===== src/rtl/traffic_pkg.sv =====
// Shared constants, state encoding and light decode for the phased traffic controller.
package traffic_pkg;

    localparam int SENSOR_W  = 8;
    localparam int GENERAL_W = 30;
    localparam int LIGHT_W   = 3;
    localparam int DEBUG_W   = 30;

    localparam logic [2:0] LIGHT_STOP  = 3'b000;
    localparam logic [2:0] LIGHT_FWD   = 3'b001;
    localparam logic [2:0] LIGHT_LEFT  = 3'b010;
    localparam logic [2:0] LIGHT_RIGHT = 3'b011;
    localparam logic [2:0] LIGHT_GO    = 3'b100;

    // sensor_light bit per approach direction
    localparam int SENSE_N = 6;
    localparam int SENSE_S = 4;
    localparam int SENSE_E = 5;
    localparam int SENSE_W = 7;

    // demand register bit order {N,S,E,W}, matching the debug field
    localparam int DMD_N = 3;
    localparam int DMD_S = 2;
    localparam int DMD_E = 1;
    localparam int DMD_W = 0;

    localparam int DBG_STATE_LSB  = 0;
    localparam int DBG_DEMAND_LSB = 3;
    localparam int DBG_CNT_LSB    = 7;
    localparam int DBG_CNT_W      = 23;

    typedef enum logic [2:0] {
        NS_GO    = 3'd0,
        NS_CLEAR = 3'd1,
        EW_GO    = 3'd2,
        EW_CLEAR = 3'd3,
        NS_LEFT  = 3'd4,
        EW_LEFT  = 3'd5
    } phase_t;

    typedef struct packed {
        logic [2:0] n;
        logic [2:0] s;
        logic [2:0] e;
        logic [2:0] w;
    } lights_t;

    function automatic lights_t decodeLights(input phase_t phase);
        lights_t l;
        l.n = LIGHT_STOP;
        l.s = LIGHT_STOP;
        l.e = LIGHT_STOP;
        l.w = LIGHT_STOP;
        case (phase)
            NS_GO: begin
                l.n = LIGHT_GO;
                l.s = LIGHT_GO;
            end
            EW_GO: begin
                l.e = LIGHT_GO;
                l.w = LIGHT_GO;
            end
            NS_LEFT: begin
                l.n = LIGHT_LEFT;
                l.s = LIGHT_LEFT;
            end
            EW_LEFT: begin
                l.e = LIGHT_LEFT;
                l.w = LIGHT_LEFT;
            end
            default: begin
                l.n = LIGHT_STOP;
                l.s = LIGHT_STOP;
                l.e = LIGHT_STOP;
                l.w = LIGHT_STOP;
            end
        endcase
        return l;
    endfunction

endpackage


===== src/rtl/traffic_light_phased_if.sv =====
// Sensor inputs, light outputs and debug bus of one intersection controller.
interface traffic_light_phased_if;
    import traffic_pkg::*;

    logic [SENSOR_W-1:0]  sensor_light;
    logic [GENERAL_W-1:0] general_sensors;
    logic [LIGHT_W-1:0]   outN;
    logic [LIGHT_W-1:0]   outS;
    logic [LIGHT_W-1:0]   outE;
    logic [LIGHT_W-1:0]   outW;
    logic [DEBUG_W-1:0]   debug_port;

    modport master (
        output sensor_light, general_sensors,
        input  outN, outS, outE, outW, debug_port
    );

    modport slave (
        input  sensor_light, general_sensors,
        output outN, outS, outE, outW, debug_port
    );

endinterface


===== src/rtl/traffic_phase_timer.sv =====
// Phase counter: restarts at zero on every state change, saturates, and flags phase expiry.
module traffic_phase_timer #(
    parameter int CNT_W      = 8,
    parameter int MIN_GREEN  = 4,
    parameter int MAX_GREEN  = 12,
    parameter int CLEAR_TIME = 2,
    parameter int LEFT_TIME  = 3
) (
    input  logic             clk,
    input  logic             rst,
    input  logic             loadZero,
    output logic [CNT_W-1:0] count,
    output logic             minDone,
    output logic             maxDone,
    output logic             clearDone,
    output logic             leftDone
);

    localparam logic [CNT_W-1:0] MIN_LAST   = CNT_W'(MIN_GREEN - 1);
    localparam logic [CNT_W-1:0] MAX_LAST   = CNT_W'(MAX_GREEN - 1);
    localparam logic [CNT_W-1:0] CLEAR_LAST = CNT_W'(CLEAR_TIME - 1);
    localparam logic [CNT_W-1:0] LEFT_LAST  = CNT_W'(LEFT_TIME - 1);
    localparam logic [CNT_W-1:0] CNT_SAT    = {CNT_W{1'b1}};

    // Cycles spent in the current phase
    always_ff @(posedge clk or posedge rst) begin
        if (rst) begin
            count <= {CNT_W{1'b0}};
        end else if (loadZero) begin
            count <= {CNT_W{1'b0}};
        end else if (count != CNT_SAT) begin
            count <= count + CNT_W'(1'b1);
        end else begin
            count <= count;
        end
    end

    assign minDone   = (count >= MIN_LAST);
    assign maxDone   = (count >= MAX_LAST);
    assign clearDone = (count == CLEAR_LAST);
    assign leftDone  = (count == LEFT_LAST);

endmodule


===== src/rtl/traffic_light_phased.sv =====
// Sensor-actuated two-axis intersection controller with min/max green and all-stop clearance.
// Optional protected-left phases are built when TRAFFIC_LEFT_PHASE_EN is defined.
module traffic_light_phased
    import traffic_pkg::*;
#(
    parameter int MIN_GREEN   = 4,
    parameter int MAX_GREEN   = 12,
    parameter int CLEAR_TIME  = 2,
    parameter int LEFT_TIME   = 3,
    parameter int NS_LEFT_IDX = 0,
    parameter int EW_LEFT_IDX = 1,
    parameter int CNT_W       = 8
) (
    input  logic                 clk,
    input  logic                 rst,
    traffic_light_phased_if.slave bus
);

    phase_t           stateReg;
    phase_t           stateNext;
    logic [3:0]       demandReg;
    logic [3:0]       demandNext;
    logic [3:0]       demandSet;
    logic [3:0]       demandClear;
    lights_t          lightsReg;
    logic [CNT_W-1:0] count;
    logic             loadZero;
    logic             minDone;
    logic             maxDone;
    logic             clearDone;
    logic             leftDone;
    logic             nsDemand;
    logic             ewDemand;
    logic             nsLeftPending;
    logic             ewLeftPending;
    logic             unusedGeneral;

    traffic_phase_timer #(
        .CNT_W      (CNT_W),
        .MIN_GREEN  (MIN_GREEN),
        .MAX_GREEN  (MAX_GREEN),
        .CLEAR_TIME (CLEAR_TIME),
        .LEFT_TIME  (LEFT_TIME)
    ) timer (
        .clk       (clk),
        .rst       (rst),
        .loadZero  (loadZero),
        .count     (count),
        .minDone   (minDone),
        .maxDone   (maxDone),
        .clearDone (clearDone),
        .leftDone  (leftDone)
    );

    assign nsDemand = demandReg[DMD_N] | demandReg[DMD_S];
    assign ewDemand = demandReg[DMD_E] | demandReg[DMD_W];
    assign loadZero = (stateNext != stateReg);
    assign unusedGeneral = ^bus.general_sensors;

`ifdef TRAFFIC_LEFT_PHASE_EN
    logic nsLeftReq;
    logic ewLeftReq;

    // Left requests latch from the user sensors and are consumed when the left phase starts
    always_ff @(posedge clk or posedge rst) begin
        if (rst) begin
            nsLeftReq <= 1'b0;
            ewLeftReq <= 1'b0;
        end else begin
            if (stateNext == NS_LEFT && stateReg != NS_LEFT) begin
                nsLeftReq <= 1'b0;
            end else begin
                nsLeftReq <= nsLeftReq | bus.general_sensors[NS_LEFT_IDX];
            end
            if (stateNext == EW_LEFT && stateReg != EW_LEFT) begin
                ewLeftReq <= 1'b0;
            end else begin
                ewLeftReq <= ewLeftReq | bus.general_sensors[EW_LEFT_IDX];
            end
        end
    end

    assign nsLeftPending = nsLeftReq;
    assign ewLeftPending = ewLeftReq;
`else
    assign nsLeftPending = 1'b0;
    assign ewLeftPending = 1'b0;
`endif

    // Demand latch; the axis currently served drops its own bits, and that clear beats a new set
    always_comb begin
        demandSet = {bus.sensor_light[SENSE_N], bus.sensor_light[SENSE_S],
                     bus.sensor_light[SENSE_E], bus.sensor_light[SENSE_W]};
        case (stateReg)
            NS_GO:   demandClear = 4'b1100;
            EW_GO:   demandClear = 4'b0011;
            default: demandClear = 4'b0000;
        endcase
        demandNext = (demandReg | demandSet) & ~demandClear;
    end

    // Phase sequencing from latched demand and timer expiry
    always_comb begin
        stateNext = stateReg;
        case (stateReg)
            NS_GO: begin
                if (ewDemand && ((minDone && !nsDemand) || maxDone)) begin
                    stateNext = NS_CLEAR;
                end else begin
                    stateNext = NS_GO;
                end
            end
            NS_CLEAR: begin
                if (clearDone) begin
                    stateNext = ewLeftPending ? EW_LEFT : EW_GO;
                end else begin
                    stateNext = NS_CLEAR;
                end
            end
            EW_GO: begin
                if (nsDemand && ((minDone && !ewDemand) || maxDone)) begin
                    stateNext = EW_CLEAR;
                end else begin
                    stateNext = EW_GO;
                end
            end
            EW_CLEAR: begin
                if (clearDone) begin
                    stateNext = nsLeftPending ? NS_LEFT : NS_GO;
                end else begin
                    stateNext = EW_CLEAR;
                end
            end
            NS_LEFT: begin
                if (leftDone) begin
                    stateNext = NS_GO;
                end else begin
                    stateNext = NS_LEFT;
                end
            end
            EW_LEFT: begin
                if (leftDone) begin
                    stateNext = EW_GO;
                end else begin
                    stateNext = EW_LEFT;
                end
            end
            default: stateNext = NS_GO;
        endcase
    end

    // State, demand and lights registers; lights are decoded from the next state so they track stateReg
    always_ff @(posedge clk or posedge rst) begin
        if (rst) begin
            stateReg  <= NS_GO;
            demandReg <= 4'b0000;
            lightsReg <= decodeLights(NS_GO);
        end else begin
            stateReg  <= stateNext;
            demandReg <= demandNext;
            lightsReg <= decodeLights(stateNext);
        end
    end

    assign bus.outN = lightsReg.n;
    assign bus.outS = lightsReg.s;
    assign bus.outE = lightsReg.e;
    assign bus.outW = lightsReg.w;
    assign bus.debug_port = {DBG_CNT_W'(count), demandReg, stateReg};

endmodule

===== src/flat_wrapper.sv =====
// flat-port wrapper written by rule: the top's interface ports become plain ports
module traffic_light_phased_flat import traffic_pkg::*;
#(
    parameter int MIN_GREEN   = 4,
    parameter int MAX_GREEN   = 12,
    parameter int CLEAR_TIME  = 2,
    parameter int LEFT_TIME   = 3,
    parameter int NS_LEFT_IDX = 0,
    parameter int EW_LEFT_IDX = 1,
    parameter int CNT_W       = 8
)
  (clk, rst, bus_sensor_light, bus_general_sensors, bus_outN, bus_outS, bus_outE, bus_outW, bus_debug_port);
  traffic_light_phased_if bus_i ();
  input  logic clk;
  input  logic rst;
  input wire logic [$bits(bus_i.sensor_light)-1:0] bus_sensor_light;
  input wire logic [$bits(bus_i.general_sensors)-1:0] bus_general_sensors;
  output wire logic [$bits(bus_i.outN)-1:0] bus_outN;
  output wire logic [$bits(bus_i.outS)-1:0] bus_outS;
  output wire logic [$bits(bus_i.outE)-1:0] bus_outE;
  output wire logic [$bits(bus_i.outW)-1:0] bus_outW;
  output wire logic [$bits(bus_i.debug_port)-1:0] bus_debug_port;
  assign bus_i.sensor_light = bus_sensor_light;
  assign bus_i.general_sensors = bus_general_sensors;
  assign bus_outN = bus_i.outN;
  assign bus_outS = bus_i.outS;
  assign bus_outE = bus_i.outE;
  assign bus_outW = bus_i.outW;
  assign bus_debug_port = bus_i.debug_port;
  traffic_light_phased #(.MIN_GREEN(MIN_GREEN), .MAX_GREEN(MAX_GREEN), .CLEAR_TIME(CLEAR_TIME), .LEFT_TIME(LEFT_TIME), .NS_LEFT_IDX(NS_LEFT_IDX), .EW_LEFT_IDX(EW_LEFT_IDX), .CNT_W(CNT_W)) u_core (.clk(clk), .rst(rst), .bus(bus_i));
endmodule

===== config.mk =====
export PLATFORM = ihp-sg13g2
export DESIGN_NAME = traffic_light_phased_flat
export DESIGN_NICKNAME = d
export VERILOG_FILES = /design/src/rtl/traffic_pkg.sv /design/src/rtl/traffic_light_phased_if.sv /design/src/rtl/traffic_phase_timer.sv /design/src/rtl/traffic_light_phased.sv /design/src/flat_wrapper.sv
export SDC_FILE = /design/constraint.sdc
export NUM_CORES = 1
export LEC_CHECK = 0
export BUFFER_PORTS_ARGS = -buffer_cell sg13g2_buf_2
export CAP_MARGIN = 15
export CORE_MARGIN = 25
export CORE_UTILIZATION = 39
export CTS_CLUSTER_DIAMETER = 150
export DETAILED_ROUTE_END_ITERATION = 8
export GPL_TIMING_DRIVEN = 0
export PLACE_DENSITY = 0.75
export SETUP_SLACK_MARGIN = 0.15
export SYNTH_ARGS = -nofsm -noshare
export SYNTH_HDL_FRONTEND = slang
export SYNTH_HIERARCHICAL = 1
export SYNTH_SLANG_ARGS = --single-unit
export TNS_END_PERCENT = 50

===== constraint.sdc =====
create_clock -name clk -period 2 [get_ports clk]
set_input_delay 0 -clock clk [delete_from_list [all_inputs] [get_ports clk]]
set_output_delay 0 -clock clk [all_outputs]
set_load 0.05 [all_outputs]

==> metrics.yaml, run 1 <==
yosys:
  cells_after_synth: 123
  ys_ff_latch: 19
  syn_avg_cell_area_um2: 15.3
  synth_largest_type_area_fraction_pct: 49.4
  synth_cell_type_count: 30
  commonest_cells_in_the_netlist: "sg13g2_buf_1, sg13g2_dfrbpq_1, sg13g2_a21oi_1, sg13g2_nor2_1, sg13g2_inv_1"
  synthTopCellsByArea: "sg13g2_dfrbpq_1, sg13g2_buf_1, sg13g2_a21oi_1"
  sequential_element_share_of_the_synthesized_area_pct: 49.4
  synthDominantAreaCellType: "sg13g2_dfrbpq_1"
  yosys.cell_count.top_type: "sg13g2_buf_1"
  synth_compound_area_share_pct: 9.72
  yosys.area_share.simple_pct: 25.0
  dominant_combinational_cell_family_by_area_after_synthesis: "simple AND/OR/NAND/NOR gates"
  synth.mux.area_fraction_pct: 2.02
  synth.yosys.warnings: 5
  synth-main-ff-cell: "sg13g2_dfrbpq_1"
  summed_instance_area_of_the_synthesized_netlist_um2: 1890
  synthesized_area_fraction_occupied_by_xor_and_xnor_cells_pct: 0
cts:
  worst_skew_pair.late_latency_ns: 0.19
  tritoncts: "built"
  post_cts_resized: 0
  clock_path_buffers: 2
  cts.repair_timing.setup_buffer_count: 0
  cts.sink_count: 19
  clockRootBuffer: "sg13g2_buf_2"
  numCtsBuffers: 5
  cts_h_tree_lvls: 2
  cts.reportedPaths.clkPinSlew_ns: 0.06
route:
  avgRoutedWirePerCell_um: 23.4
  totalWireLength_mm: 4.28
  metal3_length_mm: 1.96
  drc: 0
  viasPerCell: 5.14
  length_of_the_first_detailed_routing_pass_in_iterations: 4
  metal4WireLength_um: 41
  route.antenna.remaining_nets: 0
  drt-metal2-wl_mm: 2.28
  dr.first_iter.drc_count: 83
  top_layer: "Metal4"
  vias: 940
sta:
  worst_slew_margin_rel_pct: 91.3
  grt_setup_unrepaired: "false"
  fin_tns_setup_ns: 0
  hold_viol_final: 0
  clock-skew-final_ns: 0.00586
  drv_fanout: 0
  slew_viol_final: 0
  period_share_pct: 78.5
  timing_worst_slew_pin_value_ns: 0.219
  finalSetupViolations: 0
  fin_crit_ns: 1.57
  fmaxAchievable_ghz: 0.637
worst_setup_path:
  timing.reg2reg.setup_slack_ns: 0.43
  slowest_stage_cell_on_the_critical_path: "sg13g2_or4_1"
  worst_path_dominant_cell_family: "simple AND/OR/NAND/NOR gates"
  regToRegStartpoint: "u_core/timer/count[4]$_DFFE_PP0P_"
  critPathArrivalTime_ns: 1.65
  r2r_end: "u_core/timer/count[6]$_DFFE_PP0P_"
  path_cells: "buf_8 -> or4_1 -> or3_1 -> nor3_1 -> nor2_1 -> and2_1 -> nor2_1 -> or2_1 -> a21oi_1 -> mux2_1"
  most_frequent_cell_on_the_critical_path: "sg13g2_nor2_1"
  worst_ep_required_ns: 2.08
  crit_buf_inv: 1
  worst_setup_ep_type: "register"
  timing_worst_setup_path_type: "reg2reg"
  worstRegToRegCells: 10
  worst_setup_path_start_kind: "register"
  cp_max_fo: 8
  slowest_delay_ns: 0.21
cells_and_area:
  proportion_of_layout_cells_with_a_drive_suffix_above_1_pct: 23.0
  regArea_um2: 931
  areaGrowthSynthToFinish_pct: 28.1
  post-route-cell-area_um2: 2410
  num_antenna_cells: 0
  final_net_count: 224
  multiInputGateArea_um2: 693
  fillerInstances: 271
outcome:
  result_of_the_run: "finished, final reports clean"
floorplanning:
  io_pins: 82
  die-area_um2: 14300
  start_util_pct: 40.4
  die-width_um: 120
  tapcell.inserted: 0
  dieHeight_um: 120
  coreArea_um2: 4670
  row_count: 18
power_and_ir_drop:
  total_power_mw: 1.61
  power.density_nw_per_um2: 666
  vdd_ir_drop_max_uv: 3050
  cellLeakagePower_nw: 154
placed_design:
  routabilityCongestion: 0.558
  dp.final_hpwl_mm: 3.47
  numPortBuffers: 28
  post_dp_cell_area_um2: 2300
global_routing:
  grt_overflow: 0
  initial_antenna_violation_count: 0
  largest_net_degree_at_the_start_of_global_routing: 9
  grt_pass1_vias: 988
  grtUsageTotal_pct: 4.42
  grt_pass1_wl_mm: 6.70
min_path:
  hold_path.class: "in2async"
flow_run:
  maxCapViolCount: 0
power breakdown:
group | switching (mW) | total (mW) | internal [mW]
registers | 0.0710 | 0.752 | 0.681
clock network | 0.0787 | 0.130 | 0.0511
logic | 0.488 | 0.726 | 0.238
state kept, by name (all words and copies together) (netlist names):
signal / cells
u_core/timer/count: 8
u_core/demandReg: 4
u_core/stateReg: 3
u_core/bus.outE: 2
u_core/bus.outN: 2
metal layers:
layer	up-vias	track usage (%)
Metal5	-	0
Metal1	502	-
Metal2	426	11.2
Metal3	12	6.94
Metal4	0	0
worst max path at each step:
stage / from / to / depth (start not counted)
2_1_floorplan: u_core/timer/count[4]$_DFFE_PP0P_ / u_core/timer/count[6]$_DFFE_PP0P_ / 10
3_5_place_dp: u_core/timer/count[4]$_DFFE_PP0P_ / u_core/timer/count[6]$_DFFE_PP0P_ / 10
6_report: u_core/timer/count[4]$_DFFE_PP0P_ / u_core/timer/count[6]$_DFFE_PP0P_ / 10
3_3_place_gp: u_core/timer/count[4]$_DFFE_PP0P_ / u_core/timer/count[4]$_DFFE_PP0P_ / 11
4_1_cts: u_core/timer/count[4]$_DFFE_PP0P_ / u_core/timer/count[6]$_DFFE_PP0P_ / 10
5_1_grt: u_core/timer/count[4]$_DFFE_PP0P_ / u_core/timer/count[6]$_DFFE_PP0P_ / 10
final cells by class:
class | instances | area share (%)
buffer | 25 | 8.49
clock buffer | 5 | 1.88
clock inverter | 1 | 0.225
inverter | 9 | 2.03
multi-input combinational | 69 | 28.7
sequential | 19 | 38.5
tie | 19 | 5.71
timing repair buffer | 36 | 14.4
cells in the final DEF (no fill, tap or decap):
cell / n
sg13g2_a21o_1: 2
sg13g2_a21oi_1: 12
sg13g2_a22oi_1: 2
sg13g2_and2_1: 5
sg13g2_and3_1: 1
sg13g2_and4_1: 1
sg13g2_and4_2: 1
sg13g2_buf_1: 27
sg13g2_buf_2: 33
sg13g2_buf_4: 1
sg13g2_buf_8: 1
sg13g2_dfrbpq_1: 19
sg13g2_dlygate4sd3_1: 4
sg13g2_inv_1: 10
sg13g2_mux2_1: 1
sg13g2_mux2_2: 1
sg13g2_nand2_1: 1
sg13g2_nand2b_1: 2
sg13g2_nand2b_2: 1
sg13g2_nand3_1: 3
sg13g2_nand3b_1: 1
sg13g2_nand4_1: 2
sg13g2_nor2_1: 10
sg13g2_nor2_2: 3
sg13g2_nor2b_1: 6
sg13g2_nor3_1: 5
sg13g2_nor3_2: 1
sg13g2_o21ai_1: 3
sg13g2_or2_1: 2
sg13g2_or3_1: 1
sg13g2_or4_1: 2
sg13g2_tielo: 19
repair_timing:
action | CTS | global route
hold endpoints to repair | 4 | 0
setup endpoints to repair | 0 | 0
hold buffers | 4 | 0
cells by family after synthesis:
logic type | Yosys count
and+or+nand+nor | 48
buffers and inverters | 34
AOI/OAI and AO/OA | 19
DFF | 19
muxes | 2
other | 1
per-stage QoR:
step	utilization, %	std cells	worst slack [ns]	hold slack (ns)
5_1_grt	51.7	183	0.201	0.0884
2_1_floorplan	-	141	0.453	0.107
3_5_place_dp	49.2	173	0.467	0.181
6_report	51.7	183	0.430	0.0956
4_1_cts	51.7	183	0.442	0.0903
3_3_place_gp	48.6	169	0.508	0.175
(Power assumes the default switching activity.)
==> inputs of run 2 (changes only) <==
==> constraint.sdc (replaced) <==
create_clock -name clk -period 1.6 [get_ports clk]
set_input_delay 0 -clock clk [delete_from_list [all_inputs] [get_ports clk]]
set_output_delay 0 -clock clk [all_outputs]
set_load 0.05 [all_outputs]
==> run 2 against run 1 <==
Clock skew up 0.0018 ns. Total power up 34%. Combinational power increased by 42%. Fmax increased by 6.6%. Largest power group is now combinational logic. First-iteration DRC count shrank 31%. Routed wire length is 0.44% higher. Via count is 3.1% higher. Critical path type unchanged.
==> metrics.yaml, run 2 (synthesis results as in run 1) <==
outcome:
  result_of_the_run: "finished, final reports clean"  # unchanged
cells_and_area:
  fillerInstances: 267  # was 271
  post-route-util_pct: 55.7  # was 51.7%
  final_common_cell: "sg13g2_buf_1"  # was sg13g2_buf_2
  areaGrowthSynthToFinish_pct: 38.1  # was 28.1%
  proportion_of_layout_cells_with_a_drive_suffix_above_1_pct: 28.4  # was 23.0%
  final_net_count: 236  # was 224
  max_flop_register: "u_core/timer/count"  # unchanged
  largest_register_ffs: 8  # unchanged
  finish.cell_count_without_fillers: 197  # was 183
  num_antenna_cells: 0  # unchanged
  most-common-layout-cells: "sg13g2_buf_1, sg13g2_buf_2, sg13g2_tielo, sg13g2_dfrbpq_1, sg13g2_a21oi_1"  # was sg13g2_buf_2, sg13g2_buf_1, sg13g2_tielo, sg13g2_dfrbpq_1, sg13g2_a21oi_1
  top_regs: "u_core/timer/count x8, u_core/demandReg x4, u_core/stateReg x3"  # unchanged
floorplanning:
  die-area_um2: 14300  # unchanged
  io_pins: 82  # unchanged
  row_count: 18  # unchanged
  start_util_pct: 40.4  # unchanged
  tapcell.inserted: 0  # unchanged
  dieHeight_um: 120  # unchanged
  coreArea_um2: 4670  # unchanged
  die-width_um: 120  # unchanged
flow_run:
  maxCapViolCount: 0  # unchanged
route:
  viasPerCell: 4.92  # was 5.14
  length_of_the_first_detailed_routing_pass_in_iterations: 4  # unchanged
  drc: 0  # unchanged
  route.antenna.remaining_nets: 0  # unchanged
  vias: 969  # was 940
  avgRoutedWirePerCell_um: 21.8  # was 23.4 um
  dr.first_iter.drc_count: 57  # was 83
  totalWireLength_mm: 4.30  # was 4.28 mm
cts:
  cts.reportedPaths.clkPinSlew_ns: 0.06  # about the same
  cts.sink_count: 19  # unchanged
  tritoncts: "built"  # unchanged
  clock_path_buffers: 2  # unchanged
  clockRootBuffer: "sg13g2_buf_2"  # unchanged
  numCtsBuffers: 5  # unchanged
  cts_h_tree_lvls: 2  # unchanged
  worst_skew_pair.late_latency_ns: 0.19  # about the same
worst_setup_path:
  worst_setup_path_start_kind: "register"  # unchanged
  timing_worst_setup_path_type: "reg2reg"  # unchanged
  cp_max_fo: 8  # unchanged
  path_cells: "buf_8 -> buf_16 -> or4_1 -> or3_1 -> or2_1 -> o21ai_1 -> a22oi_1 -> or2_2 -> buf_2 -> nor3_2"  # was buf_8 -> or4_1 -> or3_1 -> nor3_1 -> nor2_1 -> and2_1 -> nor2_1 -> or2_1 -> a21oi_1 -> mux2_1
  worstRegToRegCells: 10  # unchanged
  worst_setup_ep_type: "register"  # unchanged
  worst_path_dominant_cell_family: "simple AND/OR/NAND/NOR gates"  # unchanged
  critical_path_depth: 10  # unchanged
  timing.reg2reg.setup_slack_ns: 0.13  # was 0.43 ns
  crit_buf_inv: 3  # was 1
  slowest_stage_cell_on_the_critical_path: "sg13g2_dfrbpq_2"  # was sg13g2_or4_1
  worst_ep_required_ns: 1.67  # was 2.08 ns
  slowest_delay_ns: 0.20  # was 0.21 ns
  critPathArrivalTime_ns: 1.54  # was 1.65 ns
placed_design:
  dp.final_hpwl_mm: 3.34  # was 3.47 mm
  numPortBuffers: 28  # unchanged
  place.detailed.instances: 173  # unchanged
  routabilityCongestion: 0.582  # was 0.558
sta:
  grt_setup_unrepaired: "true"  # was false
  hold_viol_final: 0  # unchanged
  drv_fanout: 0  # unchanged
  fin_tns_setup_ns: 0  # unchanged
  period_share_pct: 92.1  # was 78.5%
  slew_viol_final: 0  # unchanged
  fmaxAchievable_ghz: 0.679  # was 0.637 GHz
  clock-skew-final_ns: 0.00762  # was 0.00586 ns
  fin_crit_ns: 1.47  # was 1.57 ns
  finalSetupViolations: 0  # unchanged
  worst_slew_margin_rel_pct: 90.8  # was 91.3%
  timing_worst_slew_pin_value_ns: 0.230  # was 0.219 ns
global_routing:
  initial_antenna_violation_count: 0  # unchanged
  grtUsageTotal_pct: 4.39  # was 4.42%
  largest_net_degree_at_the_start_of_global_routing: 9  # unchanged
  grt_pass1_wl_mm: 6.62  # was 6.70 mm
  grt_overflow: 0  # unchanged
  grt_pass1_vias: 1001  # was 988
power_and_ir_drop:
  cellLeakagePower_nw: 144  # was 154 nW
  vdd_ir_drop_max_uv: 6270  # was 3050 uV
  power.density_nw_per_um2: 827  # was 666 nW/um2
min_path:
  hold_path.class: "in2async"  # unchanged
-- run 2: through the flow --
| stage | power [mW] | hold WS, ns | setup WS (ns) | cell area [um2] |
|---|---|---|---|---|
| 2_1_floorplan | 1.61 | 0.107 | 0.185 | 2040 |
| 3_3_place_gp | 1.82 | 0.174 | 0.159 | 2290 |
| 3_5_place_dp | 1.86 | 0.178 | 0.00342 | 2320 |
| 4_1_cts | 2.14 | 0.0768 | 0.139 | 2580 |
| 5_1_grt | 2.28 | 0.0724 | 0.0401 | 2600 |
| 6_report | 2.15 | 0.0914 | 0.127 | 2600 |
-- run 2: metal layers --
metal,part of all wire [%],up-vias,GRT usage (%),routed length [um]
Metal5,0,-,0,0
Metal4,2.7,0,0,118
Metal3,51,26,7.55,2180
Metal2,47,413,10.3,2000
Metal1,-,530,-,-
-- run 2: repair_timing --
| action | 4_1_cts | 5_1_grt |
|---|---|---|
| setup buffers | 10 | 2 |
| setup endpoints to repair | 8 | 10 |
| resized for setup | 8 | 3 |
| hold endpoints to repair | 4 | 0 |
| hold buffers | 4 | 0 |
| pin swaps | 5 | 7 |
-- run 2: path summary, 6_finish.rpt --
path | startpoint | end
max | u_core/timer/count[4]$_DFFE_PP0P_ | u_core/timer/count[5]$_DFFE_PP0P_
min | rst | u_core/stateReg[2]$_DFF_PP0_
max reg2reg | u_core/timer/count[4]$_DFFE_PP0P_ | u_core/timer/count[5]$_DFFE_PP0P_
min reg2reg | u_core/demandReg[3]$_DFF_PP0_ | u_core/demandReg[3]$_DFF_PP0_
max in group asynchronous | rst | u_core/bus.outN[1]$_DFF_PP0_
min in group clk | u_core/demandReg[3]$_DFF_PP0_ | u_core/demandReg[3]$_DFF_PP0_
-- run 2: cell type report --
| cell class | instances | area (um2) | area share [%] |
|---|---|---|---|
| Multi-Input combinational cell | 69 | 731 | 28.1 |
| Buffer | 25 | 205 | 7.87 |
| Clock inverter | 1 | 5.44 | 0.209 |
| Clock buffer | 7 | 59.9 | 2.30 |
| Sequential cell | 19 | 938 | 36.0 |
| Timing Repair Buffer | 48 | 475 | 18.3 |
| Tie cell | 19 | 138 | 5.30 |
| Inverter | 9 | 50.8 | 1.95 |
-- run 2: worst reg2reg max path: cells and delay by family (launching register included) --
kind	cells	stage delay [ns]
and+or+nand+nor	5	0.77
buffers and inverters	3	0.25
DFF	1	0.20
AOI/OAI and AO/OA	2	0.13
-- run 2: power by group --
| part | total [mW] | internal (mW) | switching [mW] |
|---|---|---|---|
| combinational | 1.03 | 0.382 | 0.650 |
| sequential | 0.939 | 0.853 | 0.0861 |
| clock | 0.182 | 0.0779 | 0.104 |
==> inputs of run 3 (changes only) <==
--- a/config.mk
+++ b/config.mk
@@ -7,12 +7,12 @@
 export LEC_CHECK = 0
 export BUFFER_PORTS_ARGS = -buffer_cell sg13g2_buf_2
 export CAP_MARGIN = 15
-export CORE_MARGIN = 25
-export CORE_UTILIZATION = 39
+export CORE_ASPECT_RATIO = 1.5
+export CORE_MARGIN = 20
+export CORE_UTILIZATION = 30
 export CTS_CLUSTER_DIAMETER = 150
 export DETAILED_ROUTE_END_ITERATION = 8
 export GPL_TIMING_DRIVEN = 0
-export PLACE_DENSITY = 0.75
 export SETUP_SLACK_MARGIN = 0.15
 export SYNTH_ARGS = -nofsm -noshare
 export SYNTH_HDL_FRONTEND = slang
==> run 3 against run 2 <==
Sequential cell count unchanged. Highest routed layer unchanged. Cell area down 1.8%. Sequential power is 0.6% higher. Via count down 5.1%. Die area grew 0.49%. Global-route usage decreased by 0.60 points. Clock power grew 29%.
==> metrics.yaml, run 3 (synthesis results as in run 1) <==
sta:
  slew_viol_final: 0  # unchanged
  timing_worst_slew_pin_value_ns: 0.227  # was 0.230 ns
  hold_viol_final: 0  # unchanged
  final_critical_path_setup_slack_ns: 0.205  # was 0.127 ns
  grt_setup_unrepaired: "true"  # unchanged
  finalSetupViolations: 0  # unchanged
  drv_fanout: 0  # unchanged
  fin_tns_setup_ns: 0  # unchanged
  fmaxAchievable_ghz: 0.717  # was 0.679 GHz
  clock-skew-final_ns: 0.00504  # was 0.00762 ns
  period_share_pct: 87.2  # was 92.1%
  holdWs_ns: 0.0834  # was 0.0914 ns
  worst_slew_margin_rel_pct: 90.9  # was 90.8%
  fin_crit_ns: 1.39  # was 1.47 ns
worst_setup_path:
  critical_path_depth: 10  # unchanged
  crit_buf_inv: 2  # was 3
  slowest_stage_cell_on_the_critical_path: "sg13g2_or2_2"  # was sg13g2_dfrbpq_2
  worst_ep_required_ns: 1.66  # was 1.67 ns
  worst_path_dominant_cell_family: "simple AND/OR/NAND/NOR gates"  # unchanged
  worstRegToRegCells: 10  # unchanged
  slowest_delay_ns: 0.20  # about the same
  worst_setup_path_start_kind: "register"  # unchanged
  timing_worst_setup_path_type: "reg2reg"  # unchanged
  regToRegStartpoint: "u_core/timer/count[4]$_DFFE_PP0P_"  # unchanged
  critPathArrivalTime_ns: 1.45  # was 1.54 ns
  r2r_end: "u_core/timer/count[4]$_DFFE_PP0P_"  # was u_core/timer/count[5]$_DFFE_PP0P_
  cp_max_fo: 8  # unchanged
  path_cells: "buf_8 -> or4_1 -> or3_1 -> or2_1 -> o21ai_1 -> a22oi_1 -> or2_2 -> inv_2 -> o21ai_1 -> a21oi_1"  # was buf_8 -> buf_16 -> or4_1 -> or3_1 -> or2_1 -> o21ai_1 -> a22oi_1 -> or2_2 -> buf_2 -> nor3_2
  worst_setup_ep_type: "register"  # unchanged
  timing.reg2reg.setup_slack_ns: 0.21  # was 0.13 ns
  most_frequent_cell_on_the_critical_path: "sg13g2_o21ai_1"
global_routing:
  grt_overflow: 0  # unchanged
  grt_pass1_wl_mm: 5.87  # was 6.62 mm
  grt_pass1_vias: 911  # was 1001
  largest_net_degree_at_the_start_of_global_routing: 9  # unchanged
  initial_antenna_violation_count: 0  # unchanged
  grtUsageTotal_pct: 3.79  # was 4.39%
flow_run:
  maxCapViolCount: 0  # unchanged
placed_design:
  place.detailed.instances: 173  # unchanged
  numPortBuffers: 28  # unchanged
  place_worst_setup_slack_ns: 0.125  # was 0.00342 ns
  post_dp_cell_area_um2: 2320  # unchanged
  routabilityCongestion: 0.548  # was 0.582
  dp.final_hpwl_mm: 3.13  # was 3.34 mm
power_and_ir_drop:
  vdd_ir_drop_max_uv: 7070  # was 6270 uV
  total_power_mw: 2.15  # about the same
  power.density_nw_per_um2: 842  # was 827 nW/um2
  cellLeakagePower_nw: 211  # was 144 nW
cells_and_area:
  proportion_of_layout_cells_with_a_drive_suffix_above_1_pct: 27.5  # was 28.4%
  max_flop_register: "u_core/timer/count"  # unchanged
  top_regs: "u_core/timer/count x8, u_core/demandReg x4, u_core/stateReg x3"  # unchanged
  num_antenna_cells: 0  # unchanged
  final_net_count: 232  # was 236
  most-common-layout-cells: "sg13g2_buf_1, sg13g2_buf_2, sg13g2_tielo, sg13g2_dfrbpq_1, sg13g2_a21oi_1"  # unchanged
  areaGrowthSynthToFinish_pct: 35.6  # was 38.1%
  post-route-util_pct: 43.8  # was 55.7%
  post-route-cell-area_um2: 2560  # was 2600 um2
  finish.cell_count_without_fillers: 193  # was 197
  final_common_cell: "sg13g2_buf_1"  # unchanged
  largest_register_ffs: 8  # unchanged
cts:
  worst_skew_pair.late_latency_ns: 0.19  # about the same
  numCtsBuffers: 5  # unchanged
  clock_path_buffers: 2  # unchanged
  cts_h_tree_lvls: 2  # unchanged
  cts.sink_count: 19  # unchanged
  tritoncts: "built"  # unchanged
  cts.reportedPaths.clkPinSlew_ns: 0.04  # was 0.06 ns
  clockRootBuffer: "sg13g2_buf_4"  # was sg13g2_buf_2
floorplanning:
  io_pins: 82  # unchanged
  coreArea_um2: 5840  # was 4670 um2
  start_util_pct: 32.3  # was 40.4%
  die-area_um2: 14400  # was 14300 um2
  tapcell.inserted: 0  # unchanged
  dieHeight_um: 137  # was 120 um
  die-width_um: 105  # was 120 um
  row_count: 24  # was 18
route:
  totalWireLength_mm: 4.02  # was 4.30 mm
  vias: 920  # was 969
  route.antenna.remaining_nets: 0  # unchanged
  dr.first_iter.drc_count: 27  # was 57
  viasPerCell: 4.77  # was 4.92
  drc: 0  # unchanged
  length_of_the_first_detailed_routing_pass_in_iterations: 4  # unchanged
  avgRoutedWirePerCell_um: 20.8  # was 21.8 um
min_path:
  hold_path.class: "in2async"  # unchanged
outcome:
  result_of_the_run: "finished, final reports clean"  # unchanged
-- run 3: cell count changes in the layout (fill, tap and decap cells not counted) --
cell            previous run  this run
sg13g2_a21oi_1            11        12
sg13g2_a21oi_2             1         0
sg13g2_buf_1              39        37
sg13g2_buf_16              1         0
sg13g2_buf_2              34        28
sg13g2_buf_4               1         6
-- run 3: worst max-delay path by stage --
| stage | startpoint | endpoint | slack (ns) |
|---|---|---|---|
| 2_1_floorplan | u_core/timer/count[4]$_DFFE_PP0P_ | u_core/timer/count[6]$_DFFE_PP0P_ | 0.18 |
| 3_3_place_gp | u_core/timer/count[4]$_DFFE_PP0P_ | u_core/timer/count[4]$_DFFE_PP0P_ | 0.13 |
| 3_5_place_dp | u_core/timer/count[6]$_DFFE_PP0P_ | u_core/timer/count[4]$_DFFE_PP0P_ | 0.13 |
| 4_1_cts | u_core/timer/count[6]$_DFFE_PP0P_ | u_core/timer/count[4]$_DFFE_PP0P_ | 0.18 |
| 5_1_grt | u_core/timer/count[4]$_DFFE_PP0P_ | u_core/timer/count[4]$_DFFE_PP0P_ | 0.12 |
| 6_report | u_core/timer/count[4]$_DFFE_PP0P_ | u_core/timer/count[4]$_DFFE_PP0P_ | 0.21 |
-- run 3: worst reg2reg max path: cells and delay by family (launching register included) --
family / cells / stage delay, ns
flip-flops: 1 / 0.19
AND/OR/NAND/NOR: 4 / 0.68
AO/OA/AOI/OAI: 4 / 0.27
buffers and inverters: 2 / 0.12
-- run 3: layout make-up --
class / instances / area [um2]
repair buffers: 44 / 406
plain buffers: 25 / 205
multi-input cells: 69 / 726
inverters: 9 / 50.8
flip-flops and latches: 19 / 938
clock inverters: 1 / 5.44
tie cells: 19 / 138
fillers: 394 / 3280
clock buffers: 7 / 87.1
-- run 3: layer usage --
metal | wire length (um) | global-route usage, % | vias to the layer above | share of wire, %
Metal5 | 0 | 0 | - | 0
Metal4 | 27 | 0 | 0 | 0.67
Metal3 | 1920 | 6.64 | 9 | 48
Metal2 | 2070 | 8.74 | 389 | 52
Metal1 | - | - | 522 | -
-- run 3: repair_timing --
item	in CTS	in global routing
endpoints found under the hold margin	3	1
hold buffers	3	1
cloned	0	0
pin swaps	1	4
setup buffers	1	7
endpoints found under the setup margin	3	3
gates resized for setup	1	4
-- run 3: power by group --
| part | internal, mW | switching, mW |
|---|---|---|
| clock network | 0.131 | 0.105 |
| registers | 0.857 | 0.0882 |
| logic | 0.342 | 0.631 |
| total | 1.33 | 0.824 |
